==> config.mk <==
export PLATFORM = asap7
export DESIGN_NAME = mem_bus_arbiter
export DESIGN_NICKNAME = d
export VERILOG_FILES = /design/src/rtl/mem_bus_arbiter.sv
export SDC_FILE = /design/constraint.sdc
export NUM_CORES = 1
export LEC_CHECK = 0
export BUFFER_PORTS_ARGS = -buffer_cell BUFx4_ASAP7_75t_R
export CORE_UTILIZATION = 28
export CORNER = BC
export DETAILED_ROUTE_END_ITERATION = 8
export PLACE_DENSITY_LB_ADDON = 0.1
export SYNTH_ARGS = -nofsm -noshare
export SYNTH_HDL_FRONTEND = slang
export SYNTH_SLANG_ARGS = --single-unit
==> constraint.sdc <==
# times in ps, capacitances in fF
create_clock -name clk -period 230 [get_ports clk]
set_input_delay 69 -clock clk [delete_from_list [all_inputs] [get_ports clk]]
set_output_delay 69 -clock clk [all_outputs]
set_load 0.5 [all_outputs]
==> src/rtl/mem_bus_arbiter.sv <==
`default_nettype none
// ============================================================================
// Module   : mem_bus_arbiter
// Function : Two-master arbiter for a shared Avalon-style memory bus.
//            Define ARB_ROUND_ROBIN_EN for round-robin on contention.
// Revision : 1.0
// ============================================================================
module mem_bus_arbiter #(
    parameter int AW = 32,
    parameter int DW = 32
) (
    input  logic            clk,
    input  logic            reset,
    input  logic [AW-1:0]   m0_address,
    input  logic            m0_read,
    input  logic            m0_write,
    input  logic [DW-1:0]   m0_writedata,
    input  logic [DW/8-1:0] m0_byteenable,
    output logic [DW-1:0]   m0_readdata,
    output logic            m0_waitrequest,
    input  logic [AW-1:0]   m1_address,
    input  logic            m1_read,
    input  logic            m1_write,
    input  logic [DW-1:0]   m1_writedata,
    input  logic [DW/8-1:0] m1_byteenable,
    output logic [DW-1:0]   m1_readdata,
    output logic            m1_waitrequest,
    output logic [AW-1:0]   address,
    output logic            read,
    output logic            write,
    output logic [DW-1:0]   writedata,
    output logic [DW/8-1:0] byteenable,
    input  logic [DW-1:0]   readdata,
    input  logic            waitrequest,
    output logic [1:0]      grant
);

    typedef enum logic [1:0] {
        S_IDLE = 2'd0,
        S_OWN0 = 2'd1,
        S_OWN1 = 2'd2
    } state_t;

    state_t r_state;
    state_t w_state_nx;
    logic   r_last_owner;
    logic   w_last_owner_nx;
    logic   w_m0_req;
    logic   w_m1_req;
    logic   w_pick1;

    assign w_m0_req = m0_read | m0_write;
    assign w_m1_req = m1_read | m1_write;

    always_comb begin
`ifdef ARB_ROUND_ROBIN_EN
        // On contention the port that did not complete last wins
        if (w_m0_req && w_m1_req) begin
            w_pick1 = ~r_last_owner;
        end else begin
            w_pick1 = ~w_m0_req;
        end
`else
        w_pick1 = ~w_m0_req;
`endif
    end

    always_comb begin
        w_state_nx      = r_state;
        w_last_owner_nx = r_last_owner;
        address         = '0;
        read            = 1'b0;
        write           = 1'b0;
        writedata       = '0;
        byteenable      = '0;
        grant           = 2'b00;
        m0_waitrequest  = 1'b1;
        m1_waitrequest  = 1'b1;
        m0_readdata     = '0;
        m1_readdata     = '0;
        case (r_state)
            S_IDLE: begin
                if (w_m0_req || w_m1_req) begin
                    w_state_nx = w_pick1 ? S_OWN1 : S_OWN0;
                end
            end
            S_OWN0: begin
                grant          = 2'b01;
                address        = m0_address;
                read           = m0_read & ~m0_write;
                write          = m0_write;
                writedata      = m0_writedata;
                byteenable     = m0_byteenable;
                m0_waitrequest = waitrequest;
                m0_readdata    = readdata;
                if (!w_m0_req) begin
                    w_state_nx = S_IDLE;
                end else if (!waitrequest) begin
                    w_state_nx      = S_IDLE;
                    w_last_owner_nx = 1'b0;
                end
            end
            S_OWN1: begin
                grant          = 2'b10;
                address        = m1_address;
                read           = m1_read & ~m1_write;
                write          = m1_write;
                writedata      = m1_writedata;
                byteenable     = m1_byteenable;
                m1_waitrequest = waitrequest;
                m1_readdata    = readdata;
                if (!w_m1_req) begin
                    w_state_nx = S_IDLE;
                end else if (!waitrequest) begin
                    w_state_nx      = S_IDLE;
                    w_last_owner_nx = 1'b1;
                end
            end
            default: begin
                w_state_nx = S_IDLE;
            end
        endcase
    end

    always_ff @(posedge clk) begin
        if (reset) begin
            r_state      <= S_IDLE;
            r_last_owner <= 1'b1;
        end else begin
            r_state      <= w_state_nx;
            r_last_owner <= w_last_owner_nx;
        end
    end

endmodule
`default_nettype wire
==> asap7_excerpts/config.mk <==
# Excerpt of asap7/config.mk
# A value set with ?= is a default, which the design's own settings replace.
export DONT_USE_CELLS          = *x1p*_ASAP7* *xp*_ASAP7*
export DONT_USE_CELLS          += SDF* ICG*
export IO_PLACER_H             ?= M4
export IO_PLACER_V             ?= M5
export MIN_ROUTING_LAYER       ?= M2
export MIN_CLK_ROUTING_LAYER   ?= M4
export MAX_ROUTING_LAYER       ?= M7
==> asap7_excerpts/tech.lef <==
# Excerpt of asap7/lef/asap7_tech_1x_201209.lef
LAYER M1
  TYPE ROUTING ;
  DIRECTION VERTICAL ;
  PITCH 0.036 ;
  WIDTH 0.018 ;
END M1
LAYER M2
  TYPE ROUTING ;
  DIRECTION HORIZONTAL ;
  WIDTH 0.018 ;
  PITCH 0.045 0.036 ;
END M2
LAYER M3
  TYPE ROUTING ;
  DIRECTION VERTICAL ;
  PITCH 0.036 ;
  WIDTH 0.018 ;
END M3
LAYER M4
  TYPE ROUTING ;
  DIRECTION HORIZONTAL ;
  PITCH 0.048 ;
  WIDTH 0.024 ;
END M4
LAYER M5
  TYPE ROUTING ;
  DIRECTION VERTICAL ;
  PITCH 0.048 ;
  WIDTH 0.024 ;
END M5
LAYER M6
  TYPE ROUTING ;
  DIRECTION HORIZONTAL ;
  PITCH 0.064 ;
  WIDTH 0.032 ;
END M6
LAYER M7
  TYPE ROUTING ;
  DIRECTION VERTICAL ;
  PITCH 0.064 ;
  WIDTH 0.032 ;
  TYPE ROUTING ;
  DIRECTION VERTICAL ;
END M7
# Excerpt of asap7/lef/asap7sc7p5t_28_R_1x_220121a.lef
SITE asap7sc7p5t
  CLASS CORE ;
  SIZE 0.054 BY 0.270 ;
END asap7sc7p5t
==> asap7_excerpts/setRC.tcl <==
# Excerpt of asap7/setRC.tcl
# Resistance in kohm and capacitance in fF, per um of wire. Final timing uses extracted values instead.
set_layer_rc -layer M2 -resistance 4.62311E-02 -capacitance 1.84542E-01
set_layer_rc -layer M3 -resistance 3.63251E-02 -capacitance 1.53955E-01
set_layer_rc -layer M4 -resistance 2.03083E-02 -capacitance 1.89434E-01
set_layer_rc -layer M5 -resistance 1.93005E-02 -capacitance 1.71593E-01
set_layer_rc -layer M6 -resistance 1.18619E-02 -capacitance 1.76146E-01
set_layer_rc -layer M7 -resistance 1.25311E-02 -capacitance 1.47030E-01
set_wire_rc -signal -resistance 3.23151E-02 -capacitance 1.73323E-01
set_wire_rc -clock -resistance 5.13971E-02 -capacitance 1.44549E-01
==> asap7_excerpts/cells.lib <==
/* Parts of the Liberty data used for synthesis and timing (excerpt, values as in the source).
   Cells: for some kinds of gate, the type with the most total area after synthesis (run 1). Some
   cells of the worst setup path after synthesis (run 1) are included. Delay tables are given for
   some arcs of that path, cut to the rows and columns near its slews and loads. Of an arc's
   conditions, only those that set its delay on the path are kept. Units and nominal conditions, the
   same in each file, are given once. Other cells, attributes and tables are omitted. */
/* asap7/lib/NLDM/asap7sc7p5t_AO_RVT_FF_nldm_211120.lib.gz */
library (asap7sc7p5t_AO_RVT_FF_nldm_211120) {
  delay_model : table_lookup;
  capacitive_load_unit (1,ff);
  leakage_power_unit : "1pW";
  time_unit : "1ps";
  voltage_unit : "1V";
  nom_temperature : 0;
  nom_voltage : 0.77;
  operating_conditions (PVT_0P77V_0C) {
    process : 1;
    temperature : 0;
    voltage : 0.77;
  }
  lu_table_template (delay_template_7x7_x1) {
    variable_1 : input_net_transition;
    variable_2 : total_output_net_capacitance;
  }
  cell (AO22x2_ASAP7_75t_R) {
    area : 0.1458;
    leakage_power () {
      value : 123.291;
    }
    pin (Y) {
      direction : output;
      function : "(A1 * A2) + (B1 * B2)";
      timing () {
        related_pin : "A2";
        timing_sense : positive_unate;
        timing_type : combinational;
        when : "(A1 * !B1 * B2)";
        cell_fall (delay_template_7x7_x1) {
          index_1 ("5, 10");
          index_2 ("1.44, 2.88");
          values ( \
            "18.6396, 21.1547", \
            "19.7787, 22.2858" \
          );
        }
      }
    }
    pin (A1) {
      direction : input;
      capacitance : 0.572704;
      rise_capacitance : 0.572704;
      fall_capacitance : 0.572347;
    }
    pin (A2) {
      direction : input;
      capacitance : 0.622443;
      rise_capacitance : 0.615006;
      fall_capacitance : 0.622443;
    }
    pin (B1) {
      direction : input;
      capacitance : 0.609381;
      rise_capacitance : 0.609381;
      fall_capacitance : 0.601837;
    }
    pin (B2) {
      direction : input;
      capacitance : 0.648766;
      rise_capacitance : 0.648766;
      fall_capacitance : 0.64873;
    }
  }
}
/* asap7/lib/NLDM/asap7sc7p5t_INVBUF_RVT_FF_nldm_220122.lib.gz */
library (asap7sc7p5t_INVBUF_RVT_FF_nldm_211120) {
  lu_table_template (delay_template_7x7_x1) {
    variable_1 : input_net_transition;
    variable_2 : total_output_net_capacitance;
  }
  cell (BUFx6f_ASAP7_75t_R) {
    area : 0.1458;
    leakage_power () {
      value : 260.93;
    }
    pin (Y) {
      direction : output;
      function : "A";
      timing () {
        related_pin : "A";
        timing_sense : positive_unate;
        timing_type : combinational;
        cell_fall (delay_template_7x7_x1) {
          index_1 ("10, 20");
          index_2 ("5.76, 11.52");
          values ( \
            "14.9841, 17.745", \
            "18.0847, 20.795" \
          );
        }
      }
    }
    pin (A) {
      direction : input;
      capacitance : 1.33316;
      rise_capacitance : 1.33316;
      fall_capacitance : 1.32962;
    }
  }
  cell (INVx5_ASAP7_75t_R) {
    area : 0.10206;
    pin (Y) {
      direction : output;
      function : "!A";
      timing () {
        related_pin : "A";
        timing_sense : negative_unate;
        timing_type : combinational;
        cell_fall (delay_template_7x7_x1) {
          index_1 ("10, 20");
          index_2 ("2.88, 5.76");
          values ( \
            "5.29277, 7.09776", \
            "6.59726, 9.01964" \
          );
        }
      }
    }
    pin (A) {
      direction : input;
      capacitance : 3.22842;
      rise_capacitance : 3.22842;
      fall_capacitance : 3.22213;
    }
  }
}
/* asap7/lib/NLDM/asap7sc7p5t_OA_RVT_FF_nldm_211120.lib.gz */
library (asap7sc7p5t_OA_RVT_FF_nldm_211120) {
  cell (OA211x2_ASAP7_75t_R) {
    area : 0.11664;
    leakage_power () {
      value : 109.87;
    }
    pin (Y) {
      direction : output;
      function : "(A1 * B * C) + (A2 * B * C)";
    }
    pin (A1) {
      direction : input;
      capacitance : 0.541166;
      rise_capacitance : 0.536639;
      fall_capacitance : 0.541166;
    }
    pin (A2) {
      direction : input;
      capacitance : 0.570419;
      rise_capacitance : 0.570067;
      fall_capacitance : 0.570419;
    }
    pin (B) {
      direction : input;
      capacitance : 0.437017;
      rise_capacitance : 0.437017;
      fall_capacitance : 0.430291;
    }
    pin (C) {
      direction : input;
      capacitance : 0.447261;
      rise_capacitance : 0.447261;
      fall_capacitance : 0.439142;
    }
  }
}
/* asap7/lib/NLDM/asap7sc7p5t_SIMPLE_RVT_FF_nldm_211120.lib.gz */
library (asap7sc7p5t_SIMPLE_RVT_FF_nldm_250407) {
  lu_table_template (delay_template_7x7) {
    variable_1 : input_net_transition;
    variable_2 : total_output_net_capacitance;
  }
  cell (AND2x4_ASAP7_75t_R) {
    area : 0.1458;
    pin (Y) {
      direction : output;
      function : "(A * B)";
      timing () {
        related_pin : "A";
        timing_sense : positive_unate;
        timing_type : combinational;
        cell_fall (delay_template_7x7) {
          index_1 ("5, 10");
          index_2 ("5.76, 11.52, 23.04");
          values ( \
            "16.503, 20.3198, 27.2873", \
            "18.202, 22.021, 29.0008" \
          );
        }
      }
    }
    pin (A) {
      direction : input;
      capacitance : 1.12829;
      rise_capacitance : 1.12829;
      fall_capacitance : 1.10568;
    }
    pin (B) {
      direction : input;
      capacitance : 1.0873;
      rise_capacitance : 1.08537;
      fall_capacitance : 1.0873;
    }
  }
  cell (AND3x1_ASAP7_75t_R) {
    area : 0.08748;
    cell_leakage_power : 64.4823;
    leakage_power () {
      value : 64.4823;
    }
    pin (Y) {
      direction : output;
      function : "(A * B * C)";
    }
    pin (A) {
      direction : input;
      capacitance : 0.653322;
      rise_capacitance : 0.652422;
      fall_capacitance : 0.653322;
    }
    pin (B) {
      direction : input;
      capacitance : 0.612447;
      rise_capacitance : 0.612447;
      fall_capacitance : 0.601276;
    }
    pin (C) {
      direction : input;
      capacitance : 0.645417;
      rise_capacitance : 0.645417;
      fall_capacitance : 0.633478;
    }
  }
}
/* asap7/lib/NLDM/asap7sc7p5t_SEQ_RVT_FF_nldm_220123.lib */
library (asap7sc7p5t_SEQ_RVT_FF_nldm_220123) {
  lu_table_template (delay_template_7x7) {
    variable_1 : input_net_transition;
    variable_2 : total_output_net_capacitance;
  }
  cell (DFFHQNx1_ASAP7_75t_R) {
    area : 0.2916;
    leakage_power () {
      value : 150.698;
    }
    pin (QN) {
      direction : output;
      function : "IQN";
      timing () {
        related_pin : "CLK";
        timing_sense : non_unate;
        timing_type : rising_edge;
        cell_rise (delay_template_7x7) {
          index_1 ("5, 10, 20");
          index_2 ("0.72, 1.44");
          values ( \
            "33.7549, 37.0862", \
            "35.3278, 38.6193", \
            "37.8917, 41.225" \
          );
        }
      }
    }
    pin (CLK) {
      direction : input;
      capacitance : 0.52201;
      rise_capacitance : 0.517449;
      fall_capacitance : 0.52201;
    }
    pin (D) {
      direction : input;
      capacitance : 0.62135;
      rise_capacitance : 0.62135;
      fall_capacitance : 0.619256;
    }
    ff (IQN,IQNN) {
      clocked_on : "CLK";
      next_state : "!D";
    }
  }
}
# Cells and area after synthesis (run 1), for the excerpt's cell types
# synth_cells_by_type
lib_cell	count	area_um2
AO22x2	69	10.060
AND3x1	64	5.599
BUFx6f	8	1.166
DFFHQNx1	2	0.583
AND2x4	2	0.292
OA211x2	2	0.233
INVx5	1	0.102
other types (10)	30	2.654
all cells	178	20.689

# Slew, load and delay along the worst setup path after synthesis (run 1)
# No wires, ideal clock.
# synth_launch
kind	register -> output
launch_clock_arrival_ps	0.0
# synth_arcs
lib_cell	pins	edges	input_transition_ps	load_cap_fF	cell_delay_ps
DFFHQNx1	CLK->QN	rise->rise	0.0	1.33	35.1
BUFx6f	A->Y	rise->rise	16.7	9.96	18.3
INVx5	A->Y	rise->fall	13.5	4.79	7.1
AND2x4	A->Y	fall->fall	8.3	11.09	21.2
BUFx6f	A->Y	fall->fall	17.0	6.22	17.4
AO22x2	A2->Y	fall->fall	8.9	0.50	17.9
# synth_path_end
t_arrival_ps	116.9
t_required_ps	161.0
slack_ps	44.1

==> metrics.md, run 1 <==
| Metric | Value |
|---|---|
| DRT Pass-1 Iters | `4` |
| Largest register by flop count | `r_state` |
| DIE HEIGHT | `between 10 and 15 um` |
| Mapped Avg Cell Area | `about 0.12 um^2` |
| Clock Power Share | `0.064` |
| Number of endpoints failing setup at the final stage | `31` |
| Highest metal layer used by the detailed router | `M5` |
| FF+latch count, synth | `2` |
| Proportion of layout cells with a drive suffix above 1 | `0.850` |
| Final period util | `1.01` |
| Largest stage delay, worst path | `about 48 ps` |
| Post-CTS Hold Buffers | `0` |
| Placed cells | `535` |
| Layout Area Growth over Synthesis | `167%` |
| Floorplan Core Area | `71.4 um^2` |
| Worst Clk Skew | `a little under 0.6 ps` |
| Worst slew margin relative to its limit | `0.809` |
| I/O Buffers | `roughly 310` |
| Min Tclk post-route | `about 230 ps` |
| P_leak | `approximately 42 nW` |
| Post-route worst setup slack | `-2.40 ps` |
| Routed M3 length | `589 um` |
| Library cells used by synthesis | `17` |
| Post-DRT Antenna Nets | `0` |
| Total detailed-routing wirelength | `~1400 um` |
| Initial Util | `0.290` |
| Setup TNS | `-43.2 ps` |
| Number of flip-flops in the largest register | `2` |
| Pint | `around 0.27 mW` |
| TritonCTS clock tree | `done` |
| Mapped cell area | `slightly above 20 um^2` |
| Wire length of the first global-routing pass | `between 1500 and 2000 um` |
| Register area share after synthesis | `0.0282` |
| Placed inst area | `between 50 and 60 um^2` |
| Worst path required time | `about 160 ps` |
| Type of the tightest min-delay check | `input port to flop` |
| Ys Warns | `1` |
| Largest net degree at the start of global routing | `35` |
| Site row count | `31` |
| Final-stage net count | `approximately 660` |
| Antenna diodes | `0` |
| Worst VDD drop | `around 2200 uV` |
| Crit path arrival time | `~160 ps` |
| Cell with the biggest individual delay on the critical path | `DFFHQNx2` |
| Sinks on the clock net | `2` |
| Master cell of the clock root buffer | `BUFx2` |
| Failing checks | `negative setup slack` |
| Half-perimeter wire length after placement | `1200 um` |
| Proportion of power drawn by combinational gates | `0.893` |
| P_sw | `around 0.11 mW` |
| Via count of the first global-routing pass | `around 3500` |
| Violation count after the first detailed-routing iteration | `57` |
| Average wire length per cell after detail routing | `about 2.6 um` |
| Kind of launch point of the worst setup path | `flop` |
| Cell-by-cell trace of the critical path | `INVx4, AND2x4, BUFx6f, AO22x2, BUFx4` |
| Sequential group share of total power | `0.043` |
| Final standard cell count with taps included and fillers excluded | `542` |
| M2 layer wirelength in the final routing | `~350 um` |
| Via count | `3531` |
| Total chip power | `0.382 mW` |
| H-tree Lvls | `1` |
| Top Registers | `r_state: 2 flops` |
| M4 wirelength from detailed routing | `282 um` |
| Post-synthesis cell count | `between 150 and 200` |
| Die footprint | `around 110 um^2` |
| CP Capture Type | `output pin` |
| Hold Fails Final Rpt | `0` |
| Hold_ws | `just under 60 ps` |
| Peak clock frequency supported by timing | `between 4000 and 5000 MHz` |
| Switching fraction of total power | `0.280` |
| Die X-Extent | `10.6 um` |
| Max cap viols | `0` |
| Power Dens Cells | `6920 mW/mm^2` |
| Max-slew violations | `0` |
| Total overflow reported by the global router | `0` |
| Aggregate global-route resource usage | `0.140` |
| Vias/cell | `around 6.5` |
| Clk slew on worst S/H paths | `approximately 5.5 ps` |
| Total nets after synthesis | `roughly 350` |
| Residual DRC | `0` |
| Max Buffers Root-to-Sink | `2` |
| Tightest Pin Transition | `slightly above 60 ps` |
| Peak fanout along the critical path | `18` |
| Number of placed I/O pins | `313` |
| Final core occ | `0.773` |
| Placement-stage worst setup slack | `9.96 ps` |
| Run status | `finished, violations left` |
| CTS buffer count | `3` |
| Routability-driven placement congestion ratio | `approximately 0.61` |
| RSZ-0062 raised after global routing | `yes` |
| Kind of critical path | `flop to output pin` |
| Latest clock arrival within the worst-skew pair | `around 24 ps` |
| Cell area after layout | `approximately 55 um^2` |
## kinds of logic (layout without fill, tap and decap cells)
kind of cell           Yosys count  count (layout)  share of synthesized area
AO/OA/AOI/OAI                   74              74                      0.519
AND/OR/NAND/NOR                 68              68                      0.293
buffers and inverters           34             336                      0.160
flip-flops                       2               2                     0.0282
## cell usage in the layout, fill, tap and decap left out
master      n
BUFx4     284
AO22x2     69
AND3x1     64
BUFx6f     23
BUFx4f     13
BUFx12f     5
INVx1       4
BUFx2       3
OR3x1       2
OA211x2     2
BUFx3       2
DFFHQNx2    2
INVx5       1
AND2x6      1
INVx4       1
AND2x4      1
AO33x2      1
OAI21x1     1
AOI211x1    1
## repair_timing
| action | CTS | global route |
|---|---|---|
| cloned | 0 | 3 |
| resized for setup | 10 | 57 |
| endpoints found under the setup margin | 124 | 101 |
| pin swaps | 0 | 1 |
| setup buffers | 1 | 0 |
## worst paths after layout
kind | startpoint | endpoint | slack, ps | cells past startpoint
hold / removal | reset | r_state[0]$_SDFFE_PP0P_ | 59 | 2
setup / recovery | r_state[0]$_SDFFE_PP0P_ | writedata[3] | -2 | 5
hold reg to reg | r_state[1]$_SDFFE_PP0P_ | r_state[0]$_SDFFE_PP0P_ | 70 | 3
setup reg to reg | r_state[1]$_SDFFE_PP0P_ | r_state[1]$_SDFFE_PP0P_ | 109 | 3
## power groups by stage
| stage | logic (mW) | clock network (mW) | registers [mW] |
|---|---|---|---|
| after floorplan | 0.110 | 0 | 0.0150 |
| after global placement | 0.319 | 0 | 0.0165 |
| after detailed placement | 0.321 | 0 | 0.0165 |
| after CTS | 0.327 | 0.0247 | 0.0164 |
| after global routing | 0.352 | 0.0255 | 0.0165 |
| final | 0.341 | 0.0244 | 0.0164 |
## per-layer routing
| layer | track usage | up-vias |
|---|---|---|
| M2 | 0.217 | 1595 |
| M1 | - | 1319 |
| M3 | 0.246 | 420 |
| M7 | 0 | - |
| M5 | 0.103 | 0 |
| M6 | 0 | 0 |
| M4 | 0.138 | 197 |
## layout make-up
type	instances	area, um^2
inverters	6	0.365
fillers	381	16.2
repair buffers	327	35.3
multi-input cells	142	16.8
clock buffers	3	0.219
well taps	62	1.81
flip-flops and latches	2	0.612
## critical path, delay by kind of cell, from the launching register on
kind / cells / cell delay, ps
buf+inv: 3 / 43
compound gates: 1 / 23
simple gates: 1 / 18
flops: 1 / 48
## synthesized netlist by cell type
master,count,area share
INVx4,1,0.0042
AOI211x1,1,0.0085
INVx1,4,0.0085
INVx5,1,0.0049
BUFx2,12,0.042
AO22x2,69,0.49
BUFx3,6,0.025
DFFHQNx1,2,0.028
AND2x4,2,0.014
BUFx4f,1,0.0056
AO33x2,1,0.0070
BUFx12f,1,0.013
AND3x1,64,0.27
OA211x2,2,0.011
BUFx6f,8,0.056
OAI21x1,1,0.0056
OR3x1,2,0.0085
No activity file was read; power rests on OpenSTA's default activity.
==> run 2: changes to the inputs <==
Settings changed: MAX_ROUTING_LAYER from default to M5.
==> run 2 against run 1 <==
  * The flow still finishes with violations (negative setup slack)
  * Clock power is 2% higher
  * Clock skew increased by 0.16 ps
  * Combinational power is 3% higher
  * Non-clock buffer count is 2 lower
  * Critical endpoint is now address[16]
  * Total power up 3.1%
  * Largest cell class unchanged
==> metrics.md, run 2 (synthesis results as in run 1) <==
| Metric | Value |
|---|---|
| Number of endpoints failing setup at the final stage | `21` |
| Initial Util | `0.290` |
| Wire length of the first global-routing pass | `1900 um` |
| CP Capture Type | `output pin` |
| Total detailed-routing wirelength | `1350 um` |
| TritonCTS clock tree | `done` |
| Worst VDD drop | `between 2000 and 2500 uV` |
| Placed inst area | `52.6 um^2` |
| H-tree Lvls | `1` |
| Master cell of the clock root buffer | `BUFx2` |
| Cell area after layout | `about 56 um^2` |
| Worst path bufs/invs | `3` |
| Residual DRC | `0` |
| P_leak | `roughly 43 nW` |
| Final-stage net count | `approximately 660` |
| Floorplan Core Area | `roughly 71 um^2` |
| Max-slew violations | `0` |
| Worst slew margin relative to its limit | `0.795` |
| Via count | `between 3000 and 4000` |
| Routability-driven placement congestion ratio | `just under 0.7` |
| CTS buffer count | `3` |
| Peak fanout along the critical path | `29` |
| Proportion of layout cells with a drive suffix above 1 | `0.849` |
| Type of the tightest min-delay check | `input port to flop` |
| Final period util | `1.03` |
| Antenna diodes | `0` |
| Largest net degree at the start of global routing | `35` |
| Latest clock arrival within the worst-skew pair | `25 ps` |
| Sinks on the clock net | `2` |
| Number of placed I/O pins | `roughly 310` |
| Violation count after the first detailed-routing iteration | `57` |
| Max cap viols | `0` |
| Post-CTS Hold Buffers | `0` |
| Total of fill cells in the finished design | `360` |
| Kind of launch point of the worst setup path | `flop` |
| Largest register by flop count | `r_state` |
| Worst reg-to-reg setup slack | `between 100 and 150 ps` |
| Largest stage delay, worst path | `between 40 and 50 ps` |
| CP endpoint | `address[16]` |
| Launch point of the critical path | `r_state[0]$_SDFFE_PP0P_` |
| Post-route worst setup slack | `-6.19 ps` |
| Top Registers | `r_state: 2 flops` |
| I/O Buffers | `312` |
| RSZ-0062 raised after global routing | `yes` |
| R2R cell count | `3` |
| FF-to-FF Start | `r_state[1]$_SDFFE_PP0P_` |
| Worst path required time | `161 ps` |
| Site row count | `31` |
| Most frequent cells in the layout | `BUFx4 (253), AO22x2 (69), AND3x1 (64), BUFx6f (39), BUFx4f (25)` |
| DRT Pass-1 Iters | `2` |
| Hold Fails Final Rpt | `0` |
| Kind of cell with the highest combined delay on the critical path | `flip-flops` |
| Failing checks | `negative setup slack` |
| Die footprint | `between 100 and 150 um^2` |
| Worst Clk Skew | `0.760 ps` |
| Area used by sequential logic in the layout | `between 0.6 and 0.7 um^2` |
| Number of flip-flops in the largest register | `2` |
| Average wire length per cell after detail routing | `about 2.5 um` |
| Clk slew on worst S/H paths | `~6 ps` |
| Cell with the biggest individual delay on the critical path | `DFFHQNx2` |
| Peak clock frequency supported by timing | `between 4000 and 5000 MHz` |
| CP Depth | `5` |
| Die X-Extent | `between 10 and 15 um` |
| Crit path arrival time | `between 150 and 200 ps` |
| Tightest Pin Transition | `65.5 ps` |
| Vias/cell | `approximately 6.5` |
| Max Buffers Root-to-Sink | `2` |
| Cell-by-cell trace of the critical path | `INVx4, AND2x4, BUFx12f, AO22x2, BUFx4` |
| Setup TNS | `-51.4 ps` |
| Total overflow reported by the global router | `0` |
| DIE HEIGHT | `10.6 um` |
| Area of the multi-input gates | `around 17 um^2` |
| Aggregate global-route resource usage | `0.178` |
| Destination of the worst register-to-register timing path | `r_state[1]$_SDFFE_PP0P_` |
| Post-DRT Antenna Nets | `0` |
| Most common cell after layout, fill and taps aside | `BUFx4` |
| Power Dens Cells | `7030 mW/mm^2` |
| Run status | `finished, violations left` |
| Kind of critical path | `flop to output pin` |
| Via count of the first global-routing pass | `~3400` |
| Min Tclk post-route | `about 240 ps` |
| Layout Area Growth over Synthesis | `171%` |
| Half-perimeter wire length after placement | `1160 um` |
run 2: cell types whose count changed in the layout (fill, tap and decap cells not counted):
cell	delta
BUFx12f	+1
BUFx6f	+16
BUFx4f	+12
BUFx4	-31
run 2: per-stage QoR:
stage	hold WS (ps)	utilization	power, mW	instances	worst slack [ps]
2_1_floorplan	52.5	-	0.125	178	44.1
6_report	59.1	0.784	0.393	540	-6.19
3_3_place_gp	57.3	0.737	0.336	535	11.9
3_5_place_dp	58.7	0.737	0.337	535	9.10
5_1_grt	58.0	0.784	0.406	540	-6.21
4_1_cts	58.5	0.752	0.369	540	-0.371
run 2: layout make-up:
| cell class | count | area share |
|---|---|---|
| multi-input cells | 142 | 0.300 |
| repair buffers | 325 | 0.646 |
| inverters | 6 | 0.00651 |
| flip-flops and latches | 2 | 0.0109 |
| well taps | 62 | 0.0323 |
| clock buffers | 3 | 0.00391 |
run 2: power by group:
group / switching, mW / internal [mW] / leakage [nW]
Sequential: 0.00167 / 0.0147 / 0.404
Combinational: 0.101 / 0.251 / 42.7
Clock: 0.00797 / 0.0170 / 0.130
run 2: worst min-delay path by stage:
stage | start | endpoint | slack (ps) | depth (start not counted)
after floorplan | r_state[1]$_SDFFE_PP0P_ | r_state[0]$_SDFFE_PP0P_ | 52 | 3
final | reset | r_state[0]$_SDFFE_PP0P_ | 59 | 2
after global placement | r_state[1]$_SDFFE_PP0P_ | r_state[0]$_SDFFE_PP0P_ | 57 | 2
after detailed placement | r_state[1]$_SDFFE_PP0P_ | r_state[0]$_SDFFE_PP0P_ | 59 | 2
after global routing | reset | r_state[0]$_SDFFE_PP0P_ | 58 | 2
after CTS | reset | r_state[0]$_SDFFE_PP0P_ | 58 | 2
run 2: layer usage:
layer  GRT usage  wire [um]
M2         0.220        367
M3         0.221        516
M4         0.126        250
M5         0.124        218
M6             -          0
M7             -          0
run 2: repair_timing:
| item | in CTS | in global routing |
|---|---|---|
| setup buffers | 2 | 0 |
| gates resized for setup | 10 | 102 |
| endpoints found under the setup margin | 120 | 121 |
| pin swaps | 1 | 24 |
==> run 3: changes to the inputs <==
Settings changed: ABC_AREA from default to 1, CORE_UTILIZATION 28 to 35.
==> run 3 against run 2 <==
  * The run still ends with negative setup slack unresolved
  * Setup slack got worse by 1.8 ps
  * Sequential cell count did not move
  * Total power grew 18%
  * Sequential power shrank 4%
  * Synthesized cell count rose by 96%
  * First-iteration DRC count is 49% lower
  * Critical path depth is 1 lower
  * Clock power down 4%
  * Via count up 15%
  * Largest power group unchanged
==> metrics.md, run 3 <==
| Metric | Value |
|---|---|
| Failing checks | `negative setup slack` |
| Via count | `around 4000` |
| Antenna diodes | `0` |
| Number of placed I/O pins | `313` |
| Routability-driven placement congestion ratio | `0.641` |
| Fraction of registers with async set or reset after synthesis | `0` |
| Routed M3 length | `~550 um` |
| Crit path arrival time | `~170 ps` |
| Latest clock arrival within the worst-skew pair | `between 20 and 25 ps` |
| Worst path required time | `approximately 160 ps` |
| Residual DRC | `0` |
| Half-perimeter wire length after placement | `1150 um` |
| Largest stage delay, worst path | `approximately 47 ps` |
| Main synth FF type | `DFFHQNx1` |
| M4 wirelength from detailed routing | `~220 um` |
| Ys Warns | `1` |
| Placement-stage worst setup slack | `9.01 ps` |
| Master cell of the clock root buffer | `BUFx2` |
| Hold_sp | `r_state[1]$_SDFFE_PP0P_` |
| Top cells by area, synth | `OAI22x1 (34%), INVx1 (25%), NOR2x1 (16%)` |
| FF-to-FF Start | `r_state[1]$_SDFFE_PP0P_` |
| Peak fanout along the critical path | `17` |
| Worst path bufs/invs | `2` |
| DRT Pass-1 Iters | `3` |
| Cell with the biggest individual delay on the critical path | `DFFHQNx2` |
| Library cells used by synthesis | `17` |
| Violation count after the first detailed-routing iteration | `29` |
| Destination of the worst register-to-register timing path | `r_state[1]$_SDFFE_PP0P_` |
| Hold_ws | `~54 ps` |
| Sinks on the clock net | `2` |
| Site row count | `34` |
| Number of endpoints failing setup at the final stage | `85` |
| Final period util | `1.03` |
| Library cell with the highest instance count after synthesis | `INVx1` |
| Top Registers | `r_state: 2 flops` |
| Run status | `finished, violations left` |
| Largest register by flop count | `r_state` |
| FF+latch count, synth | `2` |
| Die X-Extent | `11.3 um` |
| Proportion of layout cells with a drive suffix above 1 | `0.548` |
| Peak clock frequency supported by timing | `around 4200 MHz` |
| Most common cell after layout, fill and taps aside | `BUFx4` |
| Die footprint | `127 um^2` |
| Mapped cell area | `slightly above 30 um^2` |
| Most area-hungry cell type in the Yosys netlist | `OAI22x1` |
| Max Buffers Root-to-Sink | `2` |
| Total detailed-routing wirelength | `1360 um` |
| Worst Clk Skew | `just under 0.7 ps` |
| Worst reg-to-reg setup slack | `about 120 ps` |
| Aggregate global-route resource usage | `0.161` |
| Post-DRT Antenna Nets | `0` |
| Worst VDD drop | `2380 uV` |
| I/O Buffers | `around 310` |
| RSZ-0062 raised after global routing | `yes` |
| Final standard cell count with taps included and fillers excluded | `741` |
| Max cap viols | `0` |
| Via count of the first global-routing pass | `around 4200` |
| CP Capture Type | `output pin` |
| P_leak | `about 48 nW` |
| Power Dens Cells | `a little under 7000 mW/mm^2` |
| Post-route worst setup slack | `-7.97 ps` |
| Kind of launch point of the worst setup path | `flop` |
| Worst Hold End | `r_state[1]$_SDFFE_PP0P_` |
| Type of the tightest min-delay check | `flop to flop` |
| Vias/cell | `roughly 5.5` |
| Average wire length per cell after detail routing | `between 1.5 and 2 um` |
| Mapped Avg Cell Area | `a little under 0.09 um^2` |
| Cell-by-cell trace of the critical path | `NAND2x2, BUFx6f, OAI22x1, BUFx4f` |
| Total nets after synthesis | `roughly 520` |
| Placed cells | `720` |
| Clk slew on worst S/H paths | `5 ps` |
| Post-synth top cells | `INVx1 (172), OAI22x1 (70), NOR2x1 (55), NOR2x2 (10), BUFx12f (9)` |
| Min Tclk post-route | `238 ps` |
| DIE HEIGHT | `~11 um` |
| M2 layer wirelength in the final routing | `about 400 um` |
| H-tree Lvls | `1` |
| Hold Fails Final Rpt | `0` |
| Register area share after synthesis | `0.0193` |
| Post-synthesis cell count | `348` |
| Most frequent cells in the layout | `BUFx4 (227), INVx1 (172), BUFx4f (74), OAI22x1 (70), NOR2x1 (52)` |
| Max-slew violations | `0` |
| Final-stage net count | `850` |
| Floorplan Core Area | `84.8 um^2` |
| TritonCTS clock tree | `done` |
| Wire length of the first global-routing pass | `1970 um` |
| Layout Area Growth over Synthesis | `128%` |
| Tightest Pin Transition | `just over 50 ps` |
| Number of flip-flops in the largest register | `2` |
| R2R cell count | `5` |
| Kind of critical path | `flop to output pin` |
| Initial Util | `0.356` |
| Area share of the largest cell type after synthesis | `0.338` |
| Total of fill cells in the finished design | `roughly 390` |
| Kind of cell with the highest combined delay on the critical path | `flip-flops` |
| Largest net degree at the start of global routing | `19` |
| Total chip power | `between 0.4 and 0.5 mW` |
| Total overflow reported by the global router | `0` |
| CTS buffer count | `3` |
| Number of cells on the worst hold path | `3` |
| Worst slew margin relative to its limit | `0.838` |
==> run 3: cell count changes in the layout (fill, tap and decap cells not counted), moves of 13 or more <==
cell,before,now
BUFx6f,39,18
AO22x2,69,0
BUFx4,253,227
AND3x1,64,0
INVx1,4,172
NOR2x1,0,52
NOR2x2,0,13
BUFx4f,25,74
OAI22x1,0,70
==> run 3: cells by family after synthesis <==
group / synth area share
buffers and inverters: 0.385
flip-flops: 0.0193
AO/OA/AOI/OAI: 0.352
AND/OR/NAND/NOR: 0.243
==> run 3: worst register-to-register path, stage delays in order (launching register included) <==
cell      delay [ps]
DFFHQNx1          40
BUFx3             18
BUFx3             14
AND2x2            15
NAND2x1            7
AOI21x1            9
==> run 3: worst max path at each step <==
stage | from | depth (start not counted) | slack, ps | to
3_5_place_dp | r_state[0]$_SDFFE_PP0P_ | 6 | 9 | m0_waitrequest
4_1_cts | r_state[0]$_SDFFE_PP0P_ | 6 | -4 | m0_readdata[14]
6_report | r_state[0]$_SDFFE_PP0P_ | 4 | -8 | writedata[8]
5_1_grt | r_state[0]$_SDFFE_PP0P_ | 6 | -11 | writedata[8]
3_3_place_gp | r_state[0]$_SDFFE_PP0P_ | 6 | 13 | m0_waitrequest
2_1_floorplan | r_state[1]$_SDFFE_PP0P_ | 5 | 38 | address[26]
==> run 3: layer usage <==
layer,global-route usage,part of all wire
M4,0.0814,0.16
M3,0.223,0.41
M2,0.229,0.30
M5,0.0814,0.13
M7,-,0
M6,-,0
==> run 3: metrics by stage <==
step | util | setup TNS [ps] | area, um^2
CTS | 0.787 | -83.6 | 66.7
finish | 0.810 | -242 | 68.7
global placement | 0.731 | 0 | 62.0
global route | 0.810 | -797 | 68.7
detailed placement | 0.731 | 0 | 62.0
floorplan | - | 0 | 30.2
==> run 3: area by class of cell <==
cell class                 instances  area (um^2)  area share
clock buffer                       3        0.219     0.00319
inverter                         176         7.80       0.114
multi-input combinational        148         18.2       0.265
sequential                         2        0.598     0.00871
tap                               68         1.98      0.0289
timing repair buffer             344         39.9       0.581
==> run 3: where the power goes <==
group,switching [mW],internal (mW),leakage [nW]
logic,0.156,0.268,47.5
clock network,0.00709,0.0170,0.130
registers,0.00113,0.0145,0.360
total,0.164,0.300,48.0
==> run 3: timing repair <==
| action | 4_1_cts | 5_1_grt |
|---|---|---|
| hold buffers | 0 | 0 |
| gates cloned | 8 | 4 |
| pin swaps | 8 | 4 |
| setup buffers | 5 | 1 |
| gates resized for setup | 106 | 39 |
| endpoints found under the setup margin | 135 | 126 |
